<file path="config.mk">
export PLATFORM = ihp-sg13g2
export DESIGN_NAME = muldiv_unit
export DESIGN_NICKNAME = d
export VERILOG_FILES = /design/src/rtl/muldiv_unit_pkg.sv /design/src/rtl/muldiv_negate.sv /design/src/rtl/muldiv_unit.sv
export SDC_FILE = /design/constraint.sdc
export NUM_CORES = 1
export LEC_CHECK = 0
export ABC_AREA = 1
export BUFFER_PORTS_ARGS = -buffer_cell sg13g2_buf_2
export CORE_MARGIN = 20
export CORE_UTILIZATION = 40
export CTS_BUF_LIST = sg13g2_buf_4 sg13g2_buf_8
export CTS_CLUSTER_DIAMETER = 50
export DETAILED_ROUTE_END_ITERATION = 7
export SYNTH_ARGS = -nofsm -noshare
export SYNTH_HDL_FRONTEND = slang
export SYNTH_SLANG_ARGS = --single-unit
</file>
<file path="constraint.sdc">
create_clock -name clk -period 4.9 [get_ports clk]
set_input_delay 0.49 -clock clk [delete_from_list [all_inputs] [get_ports clk]]
set_output_delay 0.49 -clock clk [all_outputs]
set_load 0.005 [all_outputs]
</file>
<file path="src/rtl/muldiv_unit_pkg.sv">
// Shared ALU/muldiv definitions used by the decoder and the multiply/divide unit.
// Contents: datapath width XLEN, ALU select width and codes, the muldiv FSM
// state type, and small decode helpers for the RV32M subset.
package muldiv_unit_pkg;

    localparam int XLEN      = 32;
    localparam int ALU_SEL_W = 5;

    // Base integer ALU operations
    localparam logic [ALU_SEL_W-1:0] ALU_ADD    = 5'd0;
    localparam logic [ALU_SEL_W-1:0] ALU_SUB    = 5'd1;
    localparam logic [ALU_SEL_W-1:0] ALU_SLL    = 5'd2;
    localparam logic [ALU_SEL_W-1:0] ALU_SLT    = 5'd3;
    localparam logic [ALU_SEL_W-1:0] ALU_SLTU   = 5'd4;
    localparam logic [ALU_SEL_W-1:0] ALU_XOR    = 5'd5;
    localparam logic [ALU_SEL_W-1:0] ALU_SRL    = 5'd6;
    localparam logic [ALU_SEL_W-1:0] ALU_SRA    = 5'd7;
    localparam logic [ALU_SEL_W-1:0] ALU_OR     = 5'd8;
    localparam logic [ALU_SEL_W-1:0] ALU_AND    = 5'd9;
    // RV32M operations
    localparam logic [ALU_SEL_W-1:0] ALU_MUL    = 5'd16;
    localparam logic [ALU_SEL_W-1:0] ALU_MULH   = 5'd17;
    localparam logic [ALU_SEL_W-1:0] ALU_MULHSU = 5'd18;
    localparam logic [ALU_SEL_W-1:0] ALU_MULHU  = 5'd19;
    localparam logic [ALU_SEL_W-1:0] ALU_DIV    = 5'd20;
    localparam logic [ALU_SEL_W-1:0] ALU_DIVU   = 5'd21;
    localparam logic [ALU_SEL_W-1:0] ALU_REM    = 5'd22;
    localparam logic [ALU_SEL_W-1:0] ALU_REMU   = 5'd23;

    typedef enum logic [1:0] {
        MD_IDLE = 2'd0,
        MD_CALC = 2'd1,
        MD_FIX  = 2'd2,
        MD_DONE = 2'd3
    } muldiv_state_t;

    // True for any of the eight RV32M select codes.
    function automatic logic is_muldiv(input logic [ALU_SEL_W-1:0] sel);
        logic hit;
        case (sel)
            ALU_MUL, ALU_MULH, ALU_MULHSU, ALU_MULHU,
            ALU_DIV, ALU_DIVU, ALU_REM, ALU_REMU: hit = 1'b1;
            default:                              hit = 1'b0;
        endcase
        return hit;
    endfunction

    // True for the multiply group (shift-add datapath).
    function automatic logic is_mul_op(input logic [ALU_SEL_W-1:0] sel);
        logic hit;
        case (sel)
            ALU_MUL, ALU_MULH, ALU_MULHSU, ALU_MULHU: hit = 1'b1;
            default:                                  hit = 1'b0;
        endcase
        return hit;
    endfunction

endpackage

</file>
<file path="src/rtl/muldiv_negate.sv">
// Conditional two's-complement negator.
// Ports: value_i (W) operand, neg_i (1) negate when high, value_o (W) result.
module muldiv_negate #(
    parameter int W = 32
) (
    input  logic [W-1:0] value_i,
    input  logic         neg_i,
    output logic [W-1:0] value_o
);

    assign value_o = neg_i ? (~value_i + {{(W-1){1'b0}}, 1'b1}) : value_i;

endmodule

</file>
<file path="src/rtl/muldiv_unit.sv">
// Iterative RV32M multiply/divide unit: one bit per cycle over 32 CALC cycles,
// then a single FIX cycle for sign correction and result selection.
// Ports: clk, rst_n (sync active-low), start, flush, alu_ctl, src_a, src_b in;
//        busy (state != IDLE), done (1-cycle pulse), result (held) out.
module muldiv_unit
    import muldiv_unit_pkg::*;
#(
    parameter int XLEN = muldiv_unit_pkg::XLEN
) (
    input  logic                 clk,
    input  logic                 rst_n,
    input  logic                 start,
    input  logic                 flush,
    input  logic [ALU_SEL_W-1:0] alu_ctl,
    input  logic [XLEN-1:0]      src_a,
    input  logic [XLEN-1:0]      src_b,
    output logic                 busy,
    output logic                 done,
    output logic [XLEN-1:0]      result
);

    localparam logic [5:0]      CNT_LAST = 6'(XLEN - 1);
    localparam logic [XLEN-1:0] INT_MIN  = {1'b1, {(XLEN-1){1'b0}}};
    localparam logic [XLEN-1:0] ALL_ONES = {XLEN{1'b1}};
    localparam logic [XLEN-1:0] ZERO     = {XLEN{1'b0}};

    muldiv_state_t          state_q, state_d;
    logic [ALU_SEL_W-1:0]   op_q;
    logic                   sa_q, sb_q, spec_q;
    logic [XLEN-1:0]        a_q, b_q, quot_q, spec_res_q, result_q;
    logic [2*XLEN-1:0]      prod_q;
    logic [XLEN:0]          rem_q;
    logic [5:0]             cnt_q;

    logic                   sa_s, sb_s, is_div_s, div_zero_s, ovf_s, fast_s, accept_s;
    logic [XLEN-1:0]        a_mag_s, b_mag_s, spec_res_s, fix_res_s;
    logic [XLEN:0]          mul_sum_s;
    logic [XLEN+1:0]        div_shift_s, div_diff_s;
    logic                   div_ge_s;
    logic [2*XLEN-1:0]      prod_fix_s;
    logic [XLEN-1:0]        quot_fix_s, rem_fix_s;

    // Operand sign extraction: only signed operand positions contribute a sign.
    always_comb begin
        sa_s = 1'b0;
        sb_s = 1'b0;
        case (alu_ctl)
            ALU_MUL, ALU_MULH, ALU_DIV, ALU_REM: begin
                sa_s = src_a[XLEN-1];
                sb_s = src_b[XLEN-1];
            end
            ALU_MULHSU: begin
                sa_s = src_a[XLEN-1];
                sb_s = 1'b0;
            end
            default: begin
                sa_s = 1'b0;
                sb_s = 1'b0;
            end
        endcase
    end

    muldiv_negate #(.W(XLEN)) u_neg_a (.value_i(src_a), .neg_i(sa_s), .value_o(a_mag_s));
    muldiv_negate #(.W(XLEN)) u_neg_b (.value_i(src_b), .neg_i(sb_s), .value_o(b_mag_s));

    // Fast-path detection (divide by zero, signed overflow) and their fixed results.
    always_comb begin
        is_div_s   = (alu_ctl == ALU_DIV) || (alu_ctl == ALU_DIVU) ||
                     (alu_ctl == ALU_REM) || (alu_ctl == ALU_REMU);
        div_zero_s = is_div_s && (src_b == ZERO);
        ovf_s      = ((alu_ctl == ALU_DIV) || (alu_ctl == ALU_REM)) &&
                     (src_a == INT_MIN) && (src_b == ALL_ONES);
        fast_s     = div_zero_s || ovf_s;
        if (div_zero_s) begin
            spec_res_s = ((alu_ctl == ALU_DIV) || (alu_ctl == ALU_DIVU)) ? ALL_ONES : src_a;
        end else if (ovf_s) begin
            spec_res_s = (alu_ctl == ALU_DIV) ? INT_MIN : ZERO;
        end else begin
            spec_res_s = ZERO;
        end
        accept_s = (state_q == MD_IDLE) && start && is_muldiv(alu_ctl) && !flush;
    end

    // Per-iteration arithmetic: one conditional add (multiply) or trial subtract (divide).
    always_comb begin
        mul_sum_s   = {1'b0, prod_q[2*XLEN-1:XLEN]} + (prod_q[0] ? {1'b0, a_q} : {1'b0, ZERO});
        div_shift_s = {rem_q, quot_q[XLEN-1]};
        div_diff_s  = div_shift_s - {2'b00, b_q};
        // No borrow out of the trial subtract means the divisor fits.
        div_ge_s    = ~div_diff_s[XLEN+1];
    end

    muldiv_negate #(.W(2*XLEN)) u_neg_prod (.value_i(prod_q), .neg_i(sa_q ^ sb_q), .value_o(prod_fix_s));
    muldiv_negate #(.W(XLEN)) u_neg_quot (.value_i(quot_q), .neg_i(sa_q ^ sb_q), .value_o(quot_fix_s));
    muldiv_negate #(.W(XLEN)) u_neg_rem (.value_i(rem_q[XLEN-1:0]), .neg_i(sa_q), .value_o(rem_fix_s));

    // Result selection applied in the FIX cycle.
    always_comb begin
        if (spec_q) begin
            fix_res_s = spec_res_q;
        end else begin
            case (op_q)
                ALU_MUL:                          fix_res_s = prod_fix_s[XLEN-1:0];
                ALU_MULH, ALU_MULHSU, ALU_MULHU:  fix_res_s = prod_fix_s[2*XLEN-1:XLEN];
                ALU_DIV, ALU_DIVU:                fix_res_s = quot_fix_s;
                ALU_REM, ALU_REMU:                fix_res_s = rem_fix_s;
                default:                          fix_res_s = ZERO;
            endcase
        end
    end

    // Next-state logic; flush overrides everything, including a same-cycle start.
    always_comb begin
        state_d = state_q;
        if (flush) begin
            state_d = MD_IDLE;
        end else begin
            case (state_q)
                MD_IDLE: state_d = accept_s ? (fast_s ? MD_FIX : MD_CALC) : MD_IDLE;
                MD_CALC: state_d = (cnt_q == CNT_LAST) ? MD_FIX : MD_CALC;
                MD_FIX:  state_d = MD_DONE;
                MD_DONE: state_d = MD_IDLE;
                default: state_d = MD_IDLE;
            endcase
        end
    end

    // State register and datapath.
    always_ff @(posedge clk) begin
        if (!rst_n) begin
            state_q    <= MD_IDLE;
            op_q       <= {ALU_SEL_W{1'b0}};
            sa_q       <= 1'b0;
            sb_q       <= 1'b0;
            spec_q     <= 1'b0;
            a_q        <= ZERO;
            b_q        <= ZERO;
            quot_q     <= ZERO;
            spec_res_q <= ZERO;
            result_q   <= ZERO;
            prod_q     <= {(2*XLEN){1'b0}};
            rem_q      <= {(XLEN+1){1'b0}};
            cnt_q      <= 6'd0;
        end else begin
            state_q <= state_d;
            if (accept_s) begin
                op_q       <= alu_ctl;
                sa_q       <= sa_s;
                sb_q       <= sb_s;
                spec_q     <= fast_s;
                spec_res_q <= spec_res_s;
                a_q        <= a_mag_s;
                b_q        <= b_mag_s;
                prod_q     <= {ZERO, b_mag_s};
                quot_q     <= a_mag_s;
                rem_q      <= {(XLEN+1){1'b0}};
                cnt_q      <= 6'd0;
            end else if ((state_q == MD_CALC) && !flush) begin
                if (is_mul_op(op_q)) begin
                    prod_q <= {mul_sum_s, prod_q[XLEN-1:1]};
                end else begin
                    rem_q  <= div_ge_s ? div_diff_s[XLEN:0] : div_shift_s[XLEN:0];
                    quot_q <= {quot_q[XLEN-2:0], div_ge_s};
                end
                // Saturate at the last iteration so the counter never wraps.
                if (cnt_q != CNT_LAST) begin
                    cnt_q <= cnt_q + 6'd1;
                end
            end
            if ((state_q == MD_FIX) && !flush) begin
                result_q <= fix_res_s;
            end
        end
    end

    // Output decode from registered state.
    always_comb begin
        busy   = (state_q != MD_IDLE);
        done   = (state_q == MD_DONE);
        result = result_q;
    end

endmodule
</file>
==> flow_summary.yaml, run 1 <==
timing:
  clock.fmax_mhz: 237.1
  finalWorstSetupSlack_ps: 682.2
  period_minus_slack_ps: 4218
  fanout_violations: 0
  finalSetupViolCount: 0
  rsz0062_at_grt: "no"
  hold_viol_final: 0
  clock_skew_ps: 13.52
  whs_ps: 280.0
  final.setup.tns_ps: 0
  tightestPinTransition_ps: 644.8
  slew_viol_final: 0
  slew_headroom_pct: 74.28
  fin_crit_sh_pct: 86.08
placed_design:
  portBuffers: 106
  dp.cells: 3252
  post-dp-hpwl_um: 69580
  place_ws_ps: 551.5
  routabilityCongestion: 0.5159
cells_and_area:
  syn2layout_area_growth_pct: 12.62
  layout-drive-gt1-share_pct: 8.182
  nNetsFinal: 3391
  stdcell_count: 3361
  num_antenna_cells: 0
  fin_util_pct: 45.85
  final.fill_count: 5621
worst_setup_path:
  criticalPathCategory: "flip-flop to flip-flop"
  worst_ep_required_time_ps: 5090
  end_kind: "flip-flop"
  cpPeakStageDelay_ps: 220
  crit_slowest_cell: "dfrbpq_1"
  crit_path_start_kind: "flip-flop"
  arrival_ps: 4410
  crit_fanout: 6
min_path:
  hp-class: "flip-flop to flip-flop"
clocking:
  cts_resized: 0
  cts_setup_buffers: 0
  cts_root_buf: "buf_8"
  path_clk_slew_ps: 30
  insertion_delay_ps: 330
  htreeDepth: 3
  cts_buffers: 64
  cts_sinks: 273
  cts_hold_buf: 0
  cts_tree: "done"
  cts_buffer_depth: 3
drt:
  drt-total-wl_um: 85470
  firstDrtPassIters: 5
  via_count: 19690
  via_per_inst: 5.859
  wl_per_cell_um: 25.43
  postRouteAntennaNets: 0
  drt_first_iter_violations: 979
  drc: 0
synth:
  synthMuxAreaShare_pct: 0
  synth_top_area_share_pct: 37.20
  synth_area_mm2: 0.03595
  synth_xor_area_share_pct: 3.917
  synth_comb_area_leader: "simple AND/OR/NAND/NOR gates"
  synthFlopType: "dfrbpq_1"
  synthSimpleGateAreaFrac_pct: 28.41
  synth-seq-area-share_pct: 37.20
  yosysUniqueCellTypes: 35
  synth-warning-count: 1
  synth_seq_cells: 273
  syn_avg_cell_area_um2: 12.24
  synth.area.top_cells: "dfrbpq_1 (37%), a21oi_1 (9.9%), nand2_1 (9.2%)"
  synthCells: 2937
  synth.top_cells.by_count: "nand2_1 (458), a21oi_1 (394), o21ai_1 (343)"
  synth_top_area_cell: "dfrbpq_1"
  yosysMostFrequentCell: "nand2_1"
  synth-compound-area-share_pct: 20.60
floorplanning:
  ioPinCount: 107
  dieHeight_um: 339.8
  die_area_mm2: 0.1155
  die_w_um: 339.8
  taps: 0
  initial_core_util_pct: 40.71
  core-area_mm2: 0.08831
  num_rows: 78
pwr:
  swShare_pct: 21.12
  p_sw_mw: 1.187
  p_int_mw: 4.428
  clkPwrFrac_pct: 35.4
  vdd_drop_max_mv: 4.304
  leakage_nw: 3110
  combPwrFrac_pct: 9.8
  power_density_mw_per_mm2: 138.8
  seqPwrFrac_pct: 54.8
status:
  status: "completed"
grt:
  grt_pass1_wl_um: 130400
  grt_pass1_vias: 19450
  antenna_found_initial: 0
  grt_usage_pct: 9.502
  overflow: 0
  grt_max_degree: 9
flow_run:
  maxCapViolCount: 0
path summary, 6_finish.rpt:
| path | from | slack, ps | cells past startpoint | to |
|---|---|---|---|---|
| max | prod_q[0] | 680 | 37 | result[31] |
| min | cnt_q[5] | 280 | 1 | cnt_q[4] |
| max reg2reg | prod_q[0] | 680 | 37 | result[31] |
| min reg2reg | cnt_q[5] | 280 | 1 | cnt_q[4] |
worst max-delay path: cells and delay by family, from the launching register on:
kind            cells  cell delay (ps)
simple gates       31             3370
compound gates      3              330
flops               1              220
buf+inv             3              140
metal layers:
metal / up-vias / wire, µm / global-route usage, %
Metal5: - / 5 / 0
Metal4: 2 / 2652 / 0.05103
Metal1: 10410 / - / -
Metal2: 8906 / 42570 / 22.17
Metal3: 371 / 40240 / 16.33
registers in the layout (all words and copies together) (netlist names), 2 cells and up:
register,flops
a_q,32
state_q,2
b_q,32
rem_q,33
result,32
cnt_q,6
op_q,5
spec_res_q,32
prod_q,64
quot_q,32
cell usage in the layout (no fill, tap or decap), types with 3 or more instances in the layout:
cell      instances
nand2_1         458
a21oi_1         394
o21ai_1         343
inv_1           273
dfrbpq_1        273
tiehi           273
nor2_1          261
buf_1           207
nand3_1         205
buf_2           108
nand2b_1         89
buf_8            76
xnor2_1          71
nor3_1           70
a221oi_1         32
xor2_1           26
nor2b_1          24
nor2_2           21
nand3b_1         21
inv_4            19
a22oi_1          17
nand4_1          17
nand2_2          16
nor4_1           16
nor3_2           10
inv_2             9
and3_1            8
and2_1            6
nand2b_2          5
inv_8             4
nor2b_2           3
a21oi_2           3
metrics by stage:
step | instance area [µm²] | power (mW)
finish | 40490 | 5.618
global route | 40490 | 5.791
CTS | 40490 | 5.616
detailed placement | 38360 | 3.646
global placement | 38360 | 3.640
floorplan | 37920 | 3.498
logic make-up after synthesis:
| kind of cell | count (synthesis) |
|---|---|
| buffers and inverters | 544 |
| XOR/XNOR | 97 |
| AO/OA/AOI/OAI | 791 |
| AND/OR/NAND/NOR | 1231 |
| other | 1 |
| flip-flops | 273 |
cell type report:
class | count | area [µm²] | area share, %
Timing Repair Buffer | 315 | 2482 | 6.131
Sequential cell | 273 | 13370 | 33.03
Clock buffer | 76 | 1793 | 4.428
Inverter | 272 | 1495 | 3.693
Tie cell | 273 | 1981 | 4.894
Clock inverter | 33 | 335.7 | 0.8291
Multi-Input combinational cell | 2119 | 19030 | 46.99
power groups by stage:
stage / Combinational (mW) / Clock (mW) / Sequential (mW)
2_1_floorplan: 0.402 / 0 / 3.10
3_3_place_gp: 0.531 / 0 / 3.11
3_5_place_dp: 0.536 / 0 / 3.11
4_1_cts: 0.539 / 2.00 / 3.08
5_1_grt: 0.615 / 2.09 / 3.08
6_report: 0.549 / 1.99 / 3.08
Note: power is estimated with default switching activity, not from simulation.
==> run 2, diff against run 1 <==
--- a/config.mk
+++ b/config.mk
@@ -12,6 +12,7 @@
 export CTS_BUF_LIST = sg13g2_buf_4 sg13g2_buf_8
 export CTS_CLUSTER_DIAMETER = 50
 export DETAILED_ROUTE_END_ITERATION = 7
+export SLEW_MARGIN = 15
 export SYNTH_ARGS = -nofsm -noshare
 export SYNTH_HDL_FRONTEND = slang
 export SYNTH_SLANG_ARGS = --single-unit
==> constraint.sdc (replaced) <==
create_clock -name clk -period 3.86 [get_ports clk]
set_input_delay 0.386 -clock clk [delete_from_list [all_inputs] [get_ports clk]]
set_output_delay 0.386 -clock clk [all_outputs]
set_load 0.005 [all_outputs]
==> run 2 against run 1 <==
Setup slack lost 620 ps. Highest routed layer unchanged. Final area increased by 3.6%. Critical path type unchanged. Clock-buffer cell count increased by 1. Register-to-register slack got worse by 620 ps. Fmax increased by 11%. Sequential power rose by 27%. Wire length increased by 4.9%. Critical endpoint is now result[2]. Global-route usage is 0.097 points higher.
==> flow_summary.yaml, run 2 (synthesized netlist as in run 1, its figures left out) <==
status:
  status: "completed"
placed_design:
  portBuffers: 106
  place_ws_ps: -69.53
  routabilityCongestion: 0.5177
  placed_cell_area_mm2: 0.03854
  post-dp-hpwl_um: 70750
clocking:
  path_clk_slew_ps: 30
  cts_tree: "done"
  cts_hold_buf: 0
  cts_buffers: 64
  cts_sinks: 273
  cts_root_buf: "buf_8"
  htreeDepth: 3
  cts_buffer_depth: 3
  insertion_delay_ps: 330
timing:
  period_minus_slack_ps: 3799
  clock.fmax_mhz: 263.2
  whs_ps: 245.7
  fanout_violations: 0
  finalWorstSetupSlack_ps: 61.10
  fin_crit_sh_pct: 98.42
  clock_skew_ps: 13.82
  slew_headroom_pct: 71.77
  finalSetupViolCount: 0
  slew_viol_final: 0
  hold_viol_final: 0
  tightestPinTransition_ps: 707.8
  rsz0062_at_grt: "yes"
cells_and_area:
  design_area_mm2: 0.04196
  mostFrequentLayoutCell: "nand2_1"
  nNetsFinal: 3556
  mostFrequentLayoutCells: "nand2_1 (448), a21oi_1 (384), buf_1 (355)"
  largest-register: "prod_q"
  num_antenna_cells: 0
  syn2layout_area_growth_pct: 16.72
  fin_util_pct: 47.51
  largest_register_ffs: 64
  reg_top3: "prod_q x64, rem_q x33"
  layout-drive-gt1-share_pct: 9.504
worst_setup_path:
  criticalPathCategory: "flip-flop to flip-flop"
  crit_slowest_cell: "dfrbpq_2"
  crit_path_start_kind: "flip-flop"
  cp_top_family: "buffers and inverters"
  worst_ep_required_time_ps: 4060
  crit_buf_inv: 42
  cpMostUsedCell: "buf_1"
  arrival_ps: 4000
  end_kind: "flip-flop"
  cpPeakStageDelay_ps: 200
  crit_fanout: 4
drt:
  top_layer_used: "Metal5"
  via_count: 20770
  wl_metal4_um: 4162
  drt_first_iter_violations: 1172
  via_per_inst: 5.891
  drc: 0
  drt-total-wl_um: 89680
  drt-metal2-wl_um: 44360
  firstDrtPassIters: 4
  dr_wl_metal3_um: 41110
  wl_per_cell_um: 25.44
  postRouteAntennaNets: 0
floorplanning:
  num_rows: 78
  ioPinCount: 107
  die_w_um: 339.8
  core-area_mm2: 0.08831
  initial_core_util_pct: 40.71
  taps: 0
  dieHeight_um: 339.8
  die_area_mm2: 0.1155
pwr:
  power_density_mw_per_mm2: 172.3
  vdd_drop_max_mv: 5.645
  finalPower_mw: 7.229
  leakage_nw: 3039
grt:
  grt_pass1_wl_um: 131700
  grt_usage_pct: 9.599
  overflow: 0
  grt_pass1_vias: 19360
  grt_max_degree: 9
  antenna_found_initial: 0
flow_run:
  maxCapViolCount: 0
min_path:
  hp-class: "input port to flip-flop"
[run 2: changes by cell type in the layout (fill, tap and decap cells not counted), sizes merged]
cell	previous run	this run
inv	305	303
buf	391	557
[run 2: what timing repair did]
action / 4_1_cts / 5_1_grt
setup buffers: 0 / 147
endpoints found under the setup margin: 0 / 90
gates resized for setup: 0 / 58
[run 2: where the power goes]
group	switching (mW)	internal, mW
clock	0.976	1.52
combinational	0.525	0.294
sequential	0.0279	3.88
[run 2: per-layer routing]
layer   global-route usage, %  vias up
Metal5                      0        -
Metal4                0.07289        8
Metal3                  16.37      628
Metal2                  22.54     9388
Metal1                      -    10740
[run 2: metrics by stage]
| stage | setup TNS [ps] | cells |
|---|---|---|
| floorplan | 0 | 3209 |
| global placement | -54.89 | 3271 |
| detailed placement | -873.9 | 3271 |
| CTS | 0 | 3379 |
| global route | -2032 | 3525 |
| finish | 0 | 3525 |
[run 2: worst min-delay path: cells and delay by family]
family | cells | cell delay, ps
and+or+nand+nor | 1 | 40
AOI/OAI and AO/OA | 1 | 40
buffers and inverters | 1 | 60
[run 2: path summary, 6_finish.rpt]
kind	startpoint	slack (ps)	endpoint	cells after the start
min reg2reg	spec_res_q[18]	280	spec_res_q[18]	2
min	alu_ctl[2]	250	op_q[2]	3
max reg2reg	quot_q[0]	60	result[2]	48
max	quot_q[0]	60	result[2]	48
[run 2: final cells by class]
cell class              count  area, µm²
fillers                  5548      46350
flip-flops and latches    273      13390
inverters                 272       1499
tie cells                 273       1981
repair buffers            480       3765
clock inverters            31      277.6
multi-input cells        2119      19230
clock buffers              77       1816
==> run 3, diff against run 2 <==
--- a/config.mk
+++ b/config.mk
@@ -12,7 +12,9 @@
 export CTS_BUF_LIST = sg13g2_buf_4 sg13g2_buf_8
 export CTS_CLUSTER_DIAMETER = 50
 export DETAILED_ROUTE_END_ITERATION = 7
+export GPL_TIMING_DRIVEN = 0
 export SLEW_MARGIN = 15
 export SYNTH_ARGS = -nofsm -noshare
 export SYNTH_HDL_FRONTEND = slang
+export SYNTH_HIERARCHICAL = 1
 export SYNTH_SLANG_ARGS = --single-unit
==> constraint.sdc (replaced) <==
create_clock -name clk -period 3.3 [get_ports clk]
set_input_delay 0.33 -clock clk [delete_from_list [all_inputs] [get_ports clk]]
set_output_delay 0.33 -clock clk [all_outputs]
set_load 0.005 [all_outputs]
==> run 3 against run 2 <==
Die area increased by 1.5%. Critical endpoint is now result[23]. Wire length increased by 17%. Fmax increased by 21%. Final cell count increased by 0.65%. Clock-buffer cell count decreased by 5.
==> flow_summary.yaml, run 3 <==
grt:
  grt_pass1_wl_um: 150200
  grt_pass1_vias: 20340
  grt_max_degree: 9
  grt_usage_pct: 11.40
  overflow: 0
  antenna_found_initial: 1
cells_and_area:
  mostFrequentLayoutCells: "nand2_1 (460), inv_1 (361), buf_1 (307)"
  layout-drive-gt1-share_pct: 9.583
  design_area_mm2: 0.04269
  reg_top3: "prod_q x64, rem_q x33"
  syn2layout_area_growth_pct: 16.76
  final.fill_count: 5668
  nNetsFinal: 3578
  fin_util_pct: 47.35
  mostFrequentLayoutCell: "nand2_1"
  stdcell_count: 3548
  largest_register_ffs: 64
  largest-register: "prod_q"
  num_antenna_cells: 0
placed_design:
  placed_cell_area_mm2: 0.04054
  routabilityCongestion: 0.5938
  post-dp-hpwl_um: 88520
  portBuffers: 105
  dp.cells: 3428
synth:
  yosysUniqueCellTypes: 35
  synthFlopType: "dfrbpq_1"
  synth.top_cells.by_count: "nand2_1 (461), inv_1 (349), a21oi_1 (298)"
  synth_area_mm2: 0.03657
  synth-warning-count: 8
  synth_top_area_cell: "dfrbpq_1"
  synth.area.top_cells: "dfrbpq_1 (37%), nand2_1 (9.2%), a21oi_1 (7.4%)"
  synth-seq-area-share_pct: 36.58
  synthCells: 2907
  synth_top_area_share_pct: 36.58
  yosysMostFrequentCell: "nand2_1"
  synth_seq_cells: 273
  syn_avg_cell_area_um2: 12.58
drt:
  via_per_inst: 5.989
  drt-total-wl_um: 104600
  drt_first_iter_violations: 1619
  drc: 0
  firstDrtPassIters: 5
  via_count: 21250
  wl_per_cell_um: 29.47
  postRouteAntennaNets: 0
worst_setup_path:
  ff2ff_path_depth: 21
  end_kind: "flip-flop"
  rrSetupSlack_ps: 160
  criticalPathCategory: "flip-flop to flip-flop"
  crit_fanout: 5
  worst_ep_required_time_ps: 3500
  r2r_end: "result[23]"
  arrival_ps: 3340
  crit_path_start_kind: "flip-flop"
  r2r_start: "prod_q[0]"
timing:
  fin_crit_sh_pct: 95.21
  slew_viol_final: 0
  hold_viol_final: 0
  slew_headroom_pct: 71.44
  clock.fmax_mhz: 318.3
  tightestPinTransition_ps: 716.2
  finalSetupViolCount: 0
  period_minus_slack_ps: 3142
  fanout_violations: 0
  clock_skew_ps: 13.07
min_path:
  hold_start: "flush"
  min_path_cells: 3
  holdPathEnd: "state_q[0]"
  hp-class: "input port to flip-flop"
floorplanning:
  die_w_um: 342.3
  dieHeight_um: 342.3
  core-area_mm2: 0.09016
  num_rows: 79
  taps: 0
  initial_core_util_pct: 40.56
  ioPinCount: 107
  die_area_mm2: 0.1172
clocking:
  cts_root_buf: "buf_8"
  cts_tree: "done"
  cts_sinks: 273
  path_clk_slew_ps: 30
  htreeDepth: 3
  cts_buffers: 61
  cts_buffer_depth: 3
  cts_hold_buf: 0
  insertion_delay_ps: 330
pwr:
  vdd_drop_max_mv: 9.244
  power_density_mw_per_mm2: 194.8
  leakage_nw: 3110
  finalPower_mw: 8.316
flow_run:
  maxCapViolCount: 0
status:
  status: "completed"
==> run 3: cell count changes after synthesis, sizes merged, moves of 30 or more <==
| cell | delta |
|---|---|
| o21ai | -113 |
| xnor2 | +111 |
| buf | -100 |
| a21oi | -94 |
| inv | +78 |
| nand2 | +65 |
| nor2 | -62 |
| a22oi | +61 |
| nand4 | +35 |
| nor2b | +30 |
==> run 3: how the worst max path moves through the flow <==
stage,slack (ps),endpoint,from,cells past startpoint
after floorplan,750,prod_q[61],prod_q[0],35
after global placement,160,result[30],prod_q[0],19
after detailed placement,140,rem_q[18],rem_q[0],39
after CTS,120,rem_q[22],rem_q[0],39
after global routing,-10,result[27],prod_q[0],21
final,160,result[23],prod_q[0],21
==> run 3: critical path, stage by stage, from the launching register on <==
cell and delay, ps:
dfrbpq_2 240, nor2_2 100, nand4_1 180, nor3_2 170, nand4_1 230, nor3_2 160, nand4_1 230, nor3_2 170
nand3_1 150, nor2b_2 100, nand2_2 80, nor2b_2 100, nand2_2 100, nor2b_2 70, nand2_1 70, nand2_2 80
nand2_1 70, xnor2_1 120, nand2_1 100, nand4_1 260, o21ai_1 160, a21oi_1 80
==> run 3: routing by layer <==
layer   wire length, µm  track usage [%]
Metal2            47640            26.87
Metal3            45810            18.13
Metal4            10600            1.484
Metal5              526          0.09608
==> run 3: logic make-up (layout without fill, tap and decap cells) <==
family                    after synthesis  in the layout  synth area share (%)
other                                   1            273               0.01985
DFF                                   273            273                 36.58
and+or+nand+nor                      1267           1267                 29.39
AOI/OAI and AO/OA                     626            626                 16.19
xor gates and xnor gates              218            218                 8.654
buffers and inverters                 522            891                 9.161
==> run 3: power breakdown <==
group	internal [mW]	switching, mW
Combinational	0.354	0.603
Clock	1.68	1.12
Sequential	4.53	0.0268
Total	6.56	1.75
==> run 3: layout make-up <==
type,instances,area (µm²),share of cell area [%]
buffer,172,1439,3.370
sequential,273,13380,31.34
clock buffer,72,1698,3.978
clock inverter,34,319.3,0.7480
tie,273,1981,4.641
inverter,350,1911,4.475
multi-input combinational,2111,19840,46.47
timing repair buffer,263,2125,4.977
==> run 3: through the flow <==
stage               hold WS (ps)  TNS, ps  setup slack [ps]
CTS                        205.7        0             121.9
finish                     235.5        0             158.1
global placement           253.9        0             163.4
global route               206.8   -9.660            -9.660
floorplan                  246.3        0             750.6
detailed placement         256.2        0             136.7
==> run 3: what timing repair did <==
item	in CTS	in global routing
resized for setup	0	14
setup endpoints to repair	0	48
setup buffers	0	14
endpoints found under the hold margin	0	0
